$ cat src/rtl/seg7_stream_display.sv
// rtl/seg7_stream_display.sv - streamed hex digits shown one at a time on a 7-segment digit
// Each digit is lit for HOLD_CYCLES, then blanked for GAP_CYCLES so repeats stay distinct.
module seg7_stream_display #(
  parameter int HOLD_CYCLES = 1000000,
  parameter int GAP_CYCLES  = 100000,
  parameter int FIFO_DEPTH  = 4
) (
  input  logic                          clk,
  input  logic                          rst_n,
  input  logic                          ena,
  input  logic                          in_valid,
  input  logic [4:0]                    in_data,
  output logic                          in_ready,
  output logic [6:0]                    seg_out,
  output logic                          dp_out,
  output logic                          busy,
  output logic [$clog2(FIFO_DEPTH):0]   fifo_level
);

  localparam int AW      = $clog2(FIFO_DEPTH);
  localparam int CNT_MAX = (HOLD_CYCLES > GAP_CYCLES) ? HOLD_CYCLES : GAP_CYCLES;
  localparam int CW      = $clog2(CNT_MAX) + 1;
  localparam logic [CW-1:0] HOLD_LOAD  = CW'(HOLD_CYCLES - 1);
  localparam logic [CW-1:0] GAP_LOAD   = (GAP_CYCLES > 0) ? CW'(GAP_CYCLES - 1) : '0;
  localparam logic [AW:0]   FULL_LEVEL = (AW + 1)'(FIFO_DEPTH);

  typedef enum logic [1:0] {S_IDLE, S_SHOW, S_GAP} state_t;

  state_t          r_state;
  state_t          w_next_state;
  logic [CW-1:0]   r_cnt;
  logic [CW-1:0]   w_next_cnt;
  logic [4:0]      r_mem [FIFO_DEPTH];
  logic [AW-1:0]   r_wr_ptr;
  logic [AW-1:0]   r_rd_ptr;
  logic [AW:0]     r_level;
  logic [6:0]      r_seg;
  logic            r_dp;
  logic            w_empty;
  logic            w_full;
  logic            w_push;
  logic            w_pop;
  logic            w_fifo_pop;
  logic            w_blank;
  logic [4:0]      w_head;

  function automatic logic [6:0] f_decode(input logic [3:0] nib);
    logic [6:0] seg;
    case (nib)
      4'h0: seg = 7'h3F;
      4'h1: seg = 7'h06;
      4'h2: seg = 7'h5B;
      4'h3: seg = 7'h4F;
      4'h4: seg = 7'h66;
      4'h5: seg = 7'h6D;
      4'h6: seg = 7'h7D;
      4'h7: seg = 7'h07;
      4'h8: seg = 7'h7F;
      4'h9: seg = 7'h6F;
      4'hA: seg = 7'h77;
      4'hB: seg = 7'h7C;
      4'hC: seg = 7'h39;
      4'hD: seg = 7'h5E;
      4'hE: seg = 7'h79;
      default: seg = 7'h71;
    endcase
    return seg;
  endfunction

  assign w_empty    = (r_level == '0);
  assign w_full     = (r_level == FULL_LEVEL);
  assign in_ready   = ena & ~w_full;
  assign w_push     = in_valid & in_ready;
  assign w_fifo_pop = ena & w_pop;
  assign w_head     = r_mem[r_rd_ptr];

  assign seg_out    = r_seg;
  assign dp_out     = r_dp;
  assign busy       = (r_state != S_IDLE) | ~w_empty;
  assign fifo_level = r_level;

  // Storage is not reset: the pointers and level define what is valid.
  always_ff @(posedge clk) begin
    if (w_push) begin
      r_mem[r_wr_ptr] <= in_data;
    end
  end

  always_ff @(posedge clk or negedge rst_n) begin
    if (!rst_n) begin
      r_wr_ptr <= '0;
      r_rd_ptr <= '0;
      r_level  <= '0;
    end else begin
      if (w_push) begin
        r_wr_ptr <= r_wr_ptr + 1'b1;
      end
      if (w_fifo_pop) begin
        r_rd_ptr <= r_rd_ptr + 1'b1;
      end
      case ({w_push, w_fifo_pop})
        2'b10:   r_level <= r_level + 1'b1;
        2'b01:   r_level <= r_level - 1'b1;
        default: r_level <= r_level;
      endcase
    end
  end

  always_comb begin
    w_next_state = r_state;
    w_next_cnt   = r_cnt;
    w_pop        = 1'b0;
    w_blank      = 1'b0;
    case (r_state)
      S_IDLE: begin
        if (!w_empty) begin
          w_pop        = 1'b1;
          w_next_cnt   = HOLD_LOAD;
          w_next_state = S_SHOW;
        end
      end
      S_SHOW: begin
        if (r_cnt != '0) begin
          w_next_cnt = r_cnt - CW'(1);
        end else if (GAP_CYCLES > 0) begin
          w_blank      = 1'b1;
          w_next_cnt   = GAP_LOAD;
          w_next_state = S_GAP;
        end else if (!w_empty) begin
          w_pop      = 1'b1;
          w_next_cnt = HOLD_LOAD;
        end else begin
          w_blank      = 1'b1;
          w_next_state = S_IDLE;
        end
      end
      S_GAP: begin
        if (r_cnt != '0) begin
          w_next_cnt = r_cnt - CW'(1);
        end else if (!w_empty) begin
          w_pop        = 1'b1;
          w_next_cnt   = HOLD_LOAD;
          w_next_state = S_SHOW;
        end else begin
          w_next_state = S_IDLE;
        end
      end
      default: begin
        w_blank      = 1'b1;
        w_next_state = S_IDLE;
      end
    endcase
  end

  // With ena low everything freezes, including the displayed segments.
  always_ff @(posedge clk or negedge rst_n) begin
    if (!rst_n) begin
      r_state <= S_IDLE;
      r_cnt   <= '0;
      r_seg   <= 7'h00;
      r_dp    <= 1'b0;
    end else if (ena) begin
      r_state <= w_next_state;
      r_cnt   <= w_next_cnt;
      if (w_pop) begin
        r_seg <= f_decode(w_head[3:0]);
        r_dp  <= w_head[4];
      end else if (w_blank) begin
        r_seg <= 7'h00;
        r_dp  <= 1'b0;
      end
    end
  end

endmodule

$ cat config.mk
export PLATFORM = ihp-sg13g2
export DESIGN_NAME = seg7_stream_display
export DESIGN_NICKNAME = d
export VERILOG_FILES = /design/src/rtl/seg7_stream_display.sv
export SDC_FILE = /design/constraint.sdc
export NUM_CORES = 1
export LEC_CHECK = 0
export ABC_AREA = 1
export ABC_CLOCK_PERIOD_IN_PS = 1500
export BUFFER_PORTS_ARGS = -buffer_cell sg13g2_buf_4
export CAP_MARGIN = 10
export CORE_ASPECT_RATIO = 0.7
export CORE_MARGIN = 20
export CORE_UTILIZATION = 50
export CTS_CLUSTER_SIZE = 4
export DETAILED_ROUTE_END_ITERATION = 8
export PLACE_DENSITY = 0.73
export REMOVE_ABC_BUFFERS = 1
export SLEW_MARGIN = 20
export SYNTH_ARGS = -nofsm -noshare
export SYNTH_HDL_FRONTEND = slang
export SYNTH_SLANG_ARGS = --single-unit
$ cat constraint.sdc
create_clock -name clk -period 1.5 [get_ports clk]
set_clock_uncertainty 0.1 [all_clocks]
set_input_delay 0.3 -clock clk [delete_from_list [all_inputs] [get_ports clk]]
set_output_delay 0.3 -clock clk [all_outputs]
set_load 0.03 [all_outputs]
==> impl_metrics.env, run 1 <==
export IMPL_status="finished with violations"
export IMPL_failed_checks="fanout limit"
export IMPL_routabilityCongestion=0.538
export IMPL_ctsHoldBuffers=0
export IMPL_p_clk_frac=0.180
export IMPL_hold_path_class="in2async"
export IMPL_nNetsFinal=522
export IMPL_drv_fanout=1
export IMPL_cts_sinks=58
export IMPL_wl_metal2_mm=4.80
export IMPL_postLayoutCellArea_um2=7020
export IMPL_synth_area_um2=5610
export IMPL_metal3_usage=0.135
export IMPL_dpl_instance_area_um2=6350
export IMPL_wl_metal4_um=160
export IMPL_n_tap_cell=0
export IMPL_rows=22
export IMPL_crit_arrival_ns=1.58
export IMPL_synthCells=399
export IMPL_clockBufferDepth=2
export IMPL_p_per_area_nw_per_um2=1010
export IMPL_crit_path_start_kind="flip-flop"
export IMPL_area_growth_pct=25.1
export IMPL_cp_end_kind="flip-flop"
export IMPL_coreArea_um2=10500
export IMPL_post_route_period_util=0.984
export IMPL_rsz0062_at_grt="yes"
export IMPL_antennaDiodeCount=0
export IMPL_die_height_um=129
export IMPL_avgSynthCellArea_um2=14.1
export IMPL_die_area_um2=21400
export IMPL_antenna_found_initial=0
export IMPL_initial_utilization=0.534
export IMPL_clkLatencyLatePin_ns=0.33
export IMPL_grt_pass1_wl_mm=17.3
export IMPL_wire_per_inst_um=20.6
export IMPL_switching_share=0.329
export IMPL_cts_root_buf="buf_4"
export IMPL_slew_headroom=0.901
export IMPL_drcViolationCount=0
export IMPL_slew_viol_final=0
export IMPL_htree_levels=4
export IMPL_numCtsBuffers=17
export IMPL_grt_max_degree=17
export IMPL_setup_ws_ns=0.0247
export IMPL_reg2reg_slack_ns=0.02
export IMPL_grt_busiest_layer="Metal2"
export IMPL_power_switching_mw=2.33
export IMPL_p_leak_nw=260
export IMPL_dp_hpwl_mm=8.14
export IMPL_cts_tree="done"
export IMPL_crit_chain="nor2_2 -> nand3_1 -> nor2_2 -> buf_1 -> nand2_1 -> nor2b_1 -> nand2b_1 -> xnor2_1 -> a22oi_1 -> a21oi_1"
export IMPL_drive_gt1_frac=0.168
export IMPL_vias=2885
export IMPL_synth_ff_type="dfrbpq_1"
export IMPL_worst_setup_path_type="reg2reg"
export IMPL_gr_usage_metal2=0.149
export IMPL_overflow=0
export IMPL_ir_worst_vdd_v=0.0154
export IMPL_first_iter_violations=123
export IMPL_cts_clk_slew_worst_paths_ns=0.03
export IMPL_crit_path_max_fanout=5
export IMPL_internal_power_mw=4.75
export IMPL_cp_slowest_cell="dfrbpq_2"
export IMPL_setup_viol=0
export IMPL_critical_path_required_ns=1.61
export IMPL_worst_pin_slew_ns=0.248
export IMPL_yosysWarnings=1
export IMPL_synth_seq_area_share=0.507
export IMPL_drt_wl_total_mm=10.7
export IMPL_first_pass_iters=4
export IMPL_metal3WireLength_mm=5.70
export IMPL_postLayoutCoreUtil=0.668
export IMPL_p_seq_frac=0.446
export IMPL_combPwrFrac=0.374
export IMPL_io_pins=22
export IMPL_hold_violations=0
export IMPL_die_x_um=167
export IMPL_vias_per_cell=5.58
export IMPL_grt_use_metal4=0
export IMPL_post_place_ws_ns=-0.0228
export IMPL_first_global_vias=3013
export IMPL_yosysUniqueCellTypes=25
export IMPL_fmax_ghz=0.678
export IMPL_ant_nets=0
export IMPL_ys_seq_elements=58
export IMPL_drv_cap=0
export IMPL_grtUsageTotal=0.0707
export IMPL_critPathMaxStageDelay_ns=0.19
export IMPL_crit_top_cell="nor2_2"
export IMPL_finalCriticalPeriod_ns=1.48
export IMPL_io_buffers=21
-- layout by cell type (no fill, tap or decap), types with 5 or more instances in the layout --
| master | count |
|---|---|
| dfrbpq_2 | 6 |
| nand4_1 | 5 |
| buf_8 | 18 |
| buf_1 | 46 |
| nor2_1 | 34 |
| nand2b_1 | 9 |
| inv_1 | 58 |
| dfrbpq_1 | 52 |
| tiehi | 20 |
| nand2_2 | 8 |
| nand3_1 | 18 |
| buf_4 | 25 |
| a21oi_1 | 18 |
| buf_2 | 9 |
| a22oi_1 | 15 |
| nand2_1 | 83 |
| o21ai_1 | 50 |
| nor3_1 | 7 |
| nor2_2 | 12 |
-- worst max-delay path, delay by kind of cell, from the launching register on --
family                    cells  cell delay [ns]
xor gates and xnor gates      1             0.12
DFF                           1             0.19
and+or+nand+nor               6             0.62
AOI/OAI and AO/OA             2             0.17
buffers and inverters         1             0.14
-- layer usage --
metal | vias up | part of all wire
Metal4 | 0 | 0.015
Metal1 | 1564 | -
Metal2 | 1275 | 0.45
Metal5 | - | 0
Metal3 | 46 | 0.53
-- cells in the mapped netlist, drive strengths merged (5+ instances only) --
master	n	area, µm²
nand3	18	163
nand2	91	668
buf	5	56.2
nand4	5	54.4
a21oi	22	205
nand2b	9	81.6
dfrbpq	58	2840
o21ai	50	454
nor2	46	345
nor3	8	79.8
inv	56	305
a22oi	15	163
-- cells by family after synthesis --
family,Yosys count,synth area share
flip-flops,58,0.507
AO/OA/AOI/OAI,88,0.149
XOR/XNOR,7,0.0181
other,1,0.00129
AND/OR/NAND/NOR,184,0.261
buffers and inverters,61,0.0644
-- path summary, 6_finish.rpt --
kind | cells past startpoint | from | end
setup / recovery | 10 | r_cnt[3]$_DFFE_PN0P_ | r_cnt[19]$_DFFE_PN0P_
hold / removal | 1 | rst_n | r_cnt[10]$_DFFE_PN0P_
setup reg to reg | 10 | r_cnt[3]$_DFFE_PN0P_ | r_cnt[19]$_DFFE_PN0P_
hold reg to reg | 2 | r_cnt[20]$_DFFE_PN0P_ | r_cnt[20]$_DFFE_PN0P_
max in group asynchronous | 2 | rst_n | r_rd_ptr[1]$_DFFE_PN0P_
min in group clk | 3 | in_valid | r_wr_ptr[0]$_DFFE_PN0P_
-- final cells by class --
class,count,area (µm²)
Tie cell,20,145
Inverter,56,312
Clock inverter,6,32.7
Clock buffer,17,392
Multi-Input combinational cell,279,2470
Sequential cell,58,2850
Timing Repair Buffer,81,811
Fill cell,539,3480
-- per-stage QoR --
stage               total power, mW  cells  setup TNS (ns)  hold slack [ns]
floorplan                      4.66    413          -0.235            0.146
global placement               5.46    480         -0.0265            0.158
detailed placement             5.52    480         -0.0629            0.167
CTS                            6.81    503               0           0.0730
global route                   7.54    517          -0.525           0.0561
finish                         7.09    517               0           0.0747
-- sequential cells by signal, indices dropped and copies added, names as in the netlist --
signal / flops
r_cnt: 21
r_state: 2
seg_out: 7
r_mem: 20
r_wr_ptr: 2
r_rd_ptr: 2
fifo_level: 3
dp_out: 1
-- repair_timing --
action                                 CTS  global route
gates resized for setup                  1            39
setup endpoints to repair                1            44
pin swaps                                0            15
setup buffers                            0            14
endpoints found under the hold margin    0             0
-- power groups by stage --
stage	registers (mW)	clock network, mW	logic [mW]
floorplan	3.19	0	1.47
global placement	3.15	0	2.31
detailed placement	3.16	0	2.36
CTS	3.14	1.29	2.38
global route	3.21	1.37	2.96
finish	3.16	1.28	2.65
No activity file was read; power rests on OpenSTA's default activity.
==> inputs of run 2 (changes only) <==
- ABC_AREA: 1 -> unset
- PLACE_DENSITY: 0.73 -> 0.72
==> impl_metrics.env, run 2 <==
export IMPL_nNetsFinal=433
export IMPL_wire_per_inst_um=25.0
export IMPL_drcViolationCount=0
export IMPL_grt_busiest_layer="Metal2"
export IMPL_area_growth_pct=20.9
export IMPL_cts_sinks=58
export IMPL_synth_compound_area_frac=0.127
export IMPL_cp_end_kind="flip-flop"
export IMPL_post_place_ws_ns=0.0149
export IMPL_overflow=0
export IMPL_min_from="in_data[2]"
export IMPL_crit_path_max_fanout=8
export IMPL_reg2reg_slack_ns=0.07
export IMPL_postLayoutCoreUtil=0.629
export IMPL_slew_headroom=0.876
export IMPL_hold_end="r_mem[0][2]$_DFFE_PP_"
export IMPL_antenna_found_initial=0
export IMPL_synth_simple_gate_area_frac=0.201
export IMPL_yosysWarnings=1
export IMPL_grt_pass1_wl_mm=16.8
export IMPL_die_x_um=169
export IMPL_coreArea_um2=11200
export IMPL_grtUsageTotal=0.0676
export IMPL_io_buffers=21
export IMPL_routabilityCongestion=0.486
export IMPL_numCtsBuffers=17
export IMPL_die_height_um=130
export IMPL_yosysMostFrequentCell="dfrbpq_1"
export IMPL_regToRegStartpoint="r_cnt[11]$_DFFE_PN0P_"
export IMPL_hold_path_class="in2reg"
export IMPL_post_route_period_util=0.955
export IMPL_synth_seq_area_share=0.489
export IMPL_drv_fanout=1
export IMPL_failed_checks="fanout limit"
export IMPL_n_tap_cell=0
export IMPL_worst_pin_slew_ns=0.312
export IMPL_p_per_area_nw_per_um2=906
export IMPL_ant_nets=0
export IMPL_worst_setup_path_type="reg2reg"
export IMPL_cts_root_buf="buf_4"
export IMPL_status="finished with violations"
export IMPL_gr_usage_metal2=0.146
export IMPL_fin_total_pwr_mw=6.37
export IMPL_reg2reg_depth=7
export IMPL_grt_use_metal4=0
export IMPL_cts_clk_slew_worst_paths_ns=0.03
export IMPL_ys_seq_elements=58
export IMPL_yosysTopAreaCellShare=0.489
export IMPL_muxShareOfSynthArea=0.114
export IMPL_crit_top_cell="a21oi_1"
export IMPL_crit_path_start_kind="flip-flop"
export IMPL_final_cell_mix="dfrbpq_1, buf_1, o21ai_1"
export IMPL_synth_xor_area_frac=0.0225
export IMPL_grt_max_degree=17
export IMPL_hold_violations=0
export IMPL_hold_depth=2
export IMPL_critical_path_required_ns=1.61
export IMPL_cts_tree="done"
export IMPL_dp_hpwl_mm=7.90
export IMPL_drv_cap=0
export IMPL_drive_gt1_frac=0.166
export IMPL_crit_arrival_ns=1.54
export IMPL_largest_reg_flops=21
export IMPL_finalCriticalPeriod_ns=1.43
export IMPL_critPathMaxStageDelay_ns=0.26
export IMPL_first_iter_violations=146
export IMPL_r2r_end="r_cnt[15]$_DFFE_PN0P_"
export IMPL_cp_slowest_cell="and4_2"
export IMPL_avgSynthCellArea_um2=17.9
export IMPL_io_pins=22
export IMPL_first_global_vias=2780
export IMPL_metal3_usage=0.126
export IMPL_vias=2653
export IMPL_crit_chain="nor4_2 -> and4_2 -> buf_8 -> buf_2 -> a21oi_1 -> a21oi_1 -> o21ai_1"
export IMPL_slew_viol_final=0
export IMPL_p_leak_nw=305
export IMPL_htree_levels=4
export IMPL_largest_register="r_cnt"
export IMPL_ir_worst_vdd_v=0.0115
export IMPL_rows=23
export IMPL_die_area_um2=22000
export IMPL_synth_area_um2=5820
export IMPL_clockBufferDepth=2
export IMPL_synth_comb_area_leader="simple AND/OR/NAND/NOR gates"
export IMPL_fmax_ghz=0.698
export IMPL_antennaDiodeCount=0
export IMPL_post_synth_top_area_cell="dfrbpq_1"
export IMPL_setup_viol=0
export IMPL_yosysUniqueCellTypes=36
export IMPL_synth_common_cells="dfrbpq_1, o21ai_1, mux2_1, a21oi_1, nor2_1"
export IMPL_mostFrequentLayoutCell="dfrbpq_1"
export IMPL_vias_per_cell=6.20
export IMPL_netlist_top_cells_area="dfrbpq_1, mux2_1, o21ai_1"
export IMPL_synthCells=325
export IMPL_drt_wl_total_mm=10.7
export IMPL_synth_ff_type="dfrbpq_1"
export IMPL_initial_utilization=0.520
export IMPL_clkLatencyLatePin_ns=0.33
export IMPL_setup_ws_ns=0.0681
export IMPL_fillers=552
export IMPL_first_pass_iters=4
==> run 2: changes by cell type after synthesis, moves of 12 or more <==
cell,delta
o21ai_1,-23
mux2_1,+26
inv_1,-40
a22oi_1,-12
nor2_1,-25
nand2_1,-73
==> run 2: metal layers <==
| layer | share of wire | wire, µm | vias to the layer above |
|---|---|---|---|
| Metal5 | 0 | 0 | - |
| Metal4 | 0.023 | 245 | 0 |
| Metal3 | 0.50 | 5340 | 54 |
| Metal2 | 0.48 | 5100 | 1191 |
| Metal1 | - | - | 1408 |
==> run 2: cell families after synthesis <==
family                 count (synthesis)
AO/OA/AOI/OAI                         72
XOR/XNOR                               9
buffers and inverters                 33
flip-flops                            58
multiplexers                          31
other                                  1
AND/OR/NAND/NOR                      121
==> run 2: power by group <==
part / switching [mW] / internal (mW)
Combinational: 0.883 / 0.967
Sequential: 0.323 / 2.93
Clock: 0.454 / 0.814
==> run 2: what timing repair did <==
item | CTS | global route
hold buffers | 0 | 0
setup endpoints to repair | 2 | 34
pin swaps | 0 | 4
resized for setup | 1 | 9
setup buffers | 2 | 6
==> run 2: layout make-up <==
type	instances	area, µm²	area share
clock inverters	6	32.7	0.00465
repair buffers	78	789	0.112
inverters	16	87.1	0.0124
flip-flops and latches	58	2850	0.405
clock buffers	17	392	0.0557
tie cells	20	145	0.0206
multi-input cells	233	2740	0.389
==> run 2: worst max path at each step <==
stage                             from                     end  slack, ns
3_5_place_dp   r_rd_ptr[0]$_DFFE_PN0P_  seg_out[1]$_DFFE_PN0P_       0.01
3_3_place_gp   r_rd_ptr[0]$_DFFE_PN0P_  seg_out[1]$_DFFE_PN0P_       0.07
4_1_cts          r_cnt[11]$_DFFE_PN0P_  seg_out[2]$_DFFE_PN0P_      0.004
6_report         r_cnt[11]$_DFFE_PN0P_   r_cnt[15]$_DFFE_PN0P_       0.07
2_1_floorplan                      ena   r_mem[0][0]$_DFFE_PP_      -0.05
5_1_grt          r_cnt[11]$_DFFE_PN0P_  seg_out[2]$_DFFE_PN0P_     -0.007
==> run 2: through the flow <==
stage / std cells / TNS, ns / hold slack [ns] / instance area, µm²
after floorplan: 327 / -0.676 / 0.161 / 5780
after global placement: 397 / 0 / 0.201 / 6500
after detailed placement: 397 / 0 / 0.195 / 6500
after CTS: 422 / 0 / 0.0561 / 6950
after global routing: 428 / -0.0188 / 0.0266 / 7030
final: 428 / 0 / 0.0667 / 7030
==> run 2: worst max-delay path, delay by kind of cell, from the launching register on <==
| family | cells | cell delay (ns) |
|---|---|---|
| AO/OA/AOI/OAI | 3 | 0.37 |
| buffers and inverters | 2 | 0.19 |
| flip-flops | 1 | 0.20 |
| AND/OR/NAND/NOR | 2 | 0.45 |
==> inputs of run 3 (changes only) <==
- PLACE_DENSITY: 0.72 -> 0.83
==> impl_metrics.env, run 3 (same netlist as run 2, synthesis figures left out) <==
export IMPL_status="finished with violations"
export IMPL_failed_checks="fanout limit"
export IMPL_die_x_um=169
export IMPL_crit_end="seg_out[2]$_DFFE_PN0P_"
export IMPL_ir_worst_vdd_v=0.00637
export IMPL_internal_power_mw=4.69
export IMPL_combPwrFrac=0.288
export IMPL_startpoint="r_cnt[15]$_DFFE_PN0P_"
export IMPL_reg2reg_slack_ns=0.05
export IMPL_cts_sinks=58
export IMPL_drv_fanout=1
export IMPL_nNetsFinal=433
export IMPL_numCtsBuffers=17
export IMPL_htree_levels=4
export IMPL_n_tap_cell=0
export IMPL_first_iter_violations=205
export IMPL_clockBufferDepth=2
export IMPL_rows=23
export IMPL_grtUsageTotal=0.0674
export IMPL_switching_share=0.263
export IMPL_fmax_ghz=0.692
export IMPL_metal3_usage=0.116
export IMPL_ff_latch_area_um2=2850
export IMPL_finalNonFillerCells=428
export IMPL_routabilityCongestion=0.474
export IMPL_clkLatencyLatePin_ns=0.33
export IMPL_power_switching_mw=1.67
export IMPL_mostFrequentLayoutCell="dfrbpq_1"
export IMPL_ctsHoldBuffers=0
export IMPL_rsz0062_at_grt="yes"
export IMPL_hold_path_class="in2reg"
export IMPL_p_leak_nw=307
export IMPL_die_height_um=130
export IMPL_grt_pass1_wl_mm=17.1
export IMPL_vias_per_cell=6.43
export IMPL_coreArea_um2=11200
export IMPL_post_place_ws_ns=-0.00370
export IMPL_first_pass_iters=4
export IMPL_fillers=522
export IMPL_crit_path_max_fanout=5
export IMPL_first_global_vias=2720
export IMPL_slew_viol_final=0
export IMPL_antennaDiodeCount=0
export IMPL_grt_busiest_layer="Metal2"
export IMPL_multi_input_area_um2=2760
export IMPL_io_buffers=21
export IMPL_slew_headroom=0.878
export IMPL_cp_end_kind="flip-flop"
export IMPL_wire_per_inst_um=25.8
export IMPL_grt_use_metal4=0.00103
export IMPL_drive_gt1_frac=0.164
export IMPL_dp_cells=393
export IMPL_ant_nets=0
export IMPL_drt_wl_total_mm=11.0
export IMPL_cts_root_buf="buf_4"
export IMPL_cts_tree="done"
export IMPL_crit_arrival_ns=1.56
export IMPL_setup_viol=0
export IMPL_final_cell_mix="dfrbpq_1, buf_1, o21ai_1"
export IMPL_antenna_found_initial=0
export IMPL_io_pins=22
export IMPL_grt_max_degree=17
export IMPL_regToRegStartpoint="r_cnt[15]$_DFFE_PN0P_"
export IMPL_overflow=0
export IMPL_post_route_period_util=0.964
export IMPL_postLayoutCellArea_um2=7070
export IMPL_worst_setup_path_type="reg2reg"
export IMPL_p_seq_frac=0.512
export IMPL_fin_total_pwr_mw=6.37
export IMPL_hold_violations=0
export IMPL_area_growth_pct=21.6
export IMPL_p_clk_frac=0.200
export IMPL_crit_path_start_kind="flip-flop"
export IMPL_p_per_area_nw_per_um2=900
export IMPL_dpl_instance_area_um2=6430
export IMPL_drv_cap=0
export IMPL_dp_hpwl_mm=8.35
export IMPL_initial_utilization=0.520
export IMPL_worst_pin_slew_ns=0.307
export IMPL_drcViolationCount=0
export IMPL_setup_ws_ns=0.0543
export IMPL_cts_clk_slew_worst_paths_ns=0.03
export IMPL_vias=2754
export IMPL_gr_usage_metal2=0.157
export IMPL_die_area_um2=22000
export IMPL_postLayoutCoreUtil=0.632
export IMPL_finalCriticalPeriod_ns=1.45
export IMPL_largest_reg_flops=21
export IMPL_largest_register="r_cnt"
export IMPL_reg2reg_depth=7
export IMPL_critical_path_required_ns=1.61
export IMPL_r2r_end="seg_out[2]$_DFFE_PN0P_"
run 3: cell types whose count changed in the layout (fill, tap and decap cells not counted):
| cell | previous run | this run |
|---|---|---|
| buf_2 | 13 | 7 |
| buf_1 | 40 | 44 |
| buf_8 | 18 | 20 |
| nor2_1 | 18 | 16 |
| nor2_2 | 1 | 3 |
| nor4_1 | 6 | 5 |
| nor4_2 | 3 | 4 |
run 3: metal layers:
metal / wire, µm / up-vias
Metal2: 5380 / 1263
Metal1: - / 1399
Metal4: 470 / 2
Metal3: 5170 / 90
Metal5: 26 / -
run 3: per-stage QoR:
step | setup TNS, ns | hold WS [ns]
global route | -0.127 | 0.0553
CTS | 0 | 0.0644
global placement | 0 | 0.189
floorplan | -0.676 | 0.161
detailed placement | -0.00370 | 0.197
finish | 0 | 0.0744
run 3: area by class of cell:
type	count	share of cell area
clock inverters	6	0.00462
tie cells	20	0.0205
repair buffers	78	0.115
flip-flops and latches	58	0.403
clock buffers	17	0.0554
inverters	16	0.0123
multi-input cells	233	0.390
run 3: how the worst min path moves through the flow:
stage / startpoint / endpoint / slack [ns] / cells after the start
5_1_grt: in_data[2] / r_mem[1][2]$_DFFE_PP_ / 0.06 / 2
2_1_floorplan: r_cnt[20]$_DFFE_PN0P_ / r_cnt[20]$_DFFE_PN0P_ / 0.16 / 2
3_5_place_dp: fifo_level[0]$_DFFE_PN0P_ / fifo_level[0]$_DFFE_PN0P_ / 0.20 / 1
6_report: in_data[0] / r_mem[0][0]$_DFFE_PP_ / 0.07 / 2
4_1_cts: in_data[0] / r_mem[0][0]$_DFFE_PP_ / 0.06 / 2
3_3_place_gp: fifo_level[0]$_DFFE_PN0P_ / fifo_level[0]$_DFFE_PN0P_ / 0.19 / 1
run 3: worst max-delay path, stage by stage, from the launching register on:
cell	delay, ns
dfrbpq_1	0.21
or3_1	0.23
buf_1	0.13
nor4_1	0.19
a21oi_2	0.12
buf_1	0.12
a221oi_1	0.11
mux2_1	0.13
run 3: power groups by stage:
stage                     clock (mW)  sequential [mW]  combinational (mW)
final                           1.27             3.26                1.83
after global routing            1.35             3.30                1.97
after CTS                       1.29             3.25                1.74
after detailed placement           0             3.27                1.72
after global placement             0             3.24                1.65
after floorplan                    0             3.30                1.10
run 3: what timing repair did:
item,4_1_cts,5_1_grt
endpoints found under the setup margin,5,46
pin swaps,0,11
gates resized for setup,3,17
hold endpoints to repair,0,0
setup buffers,0,12
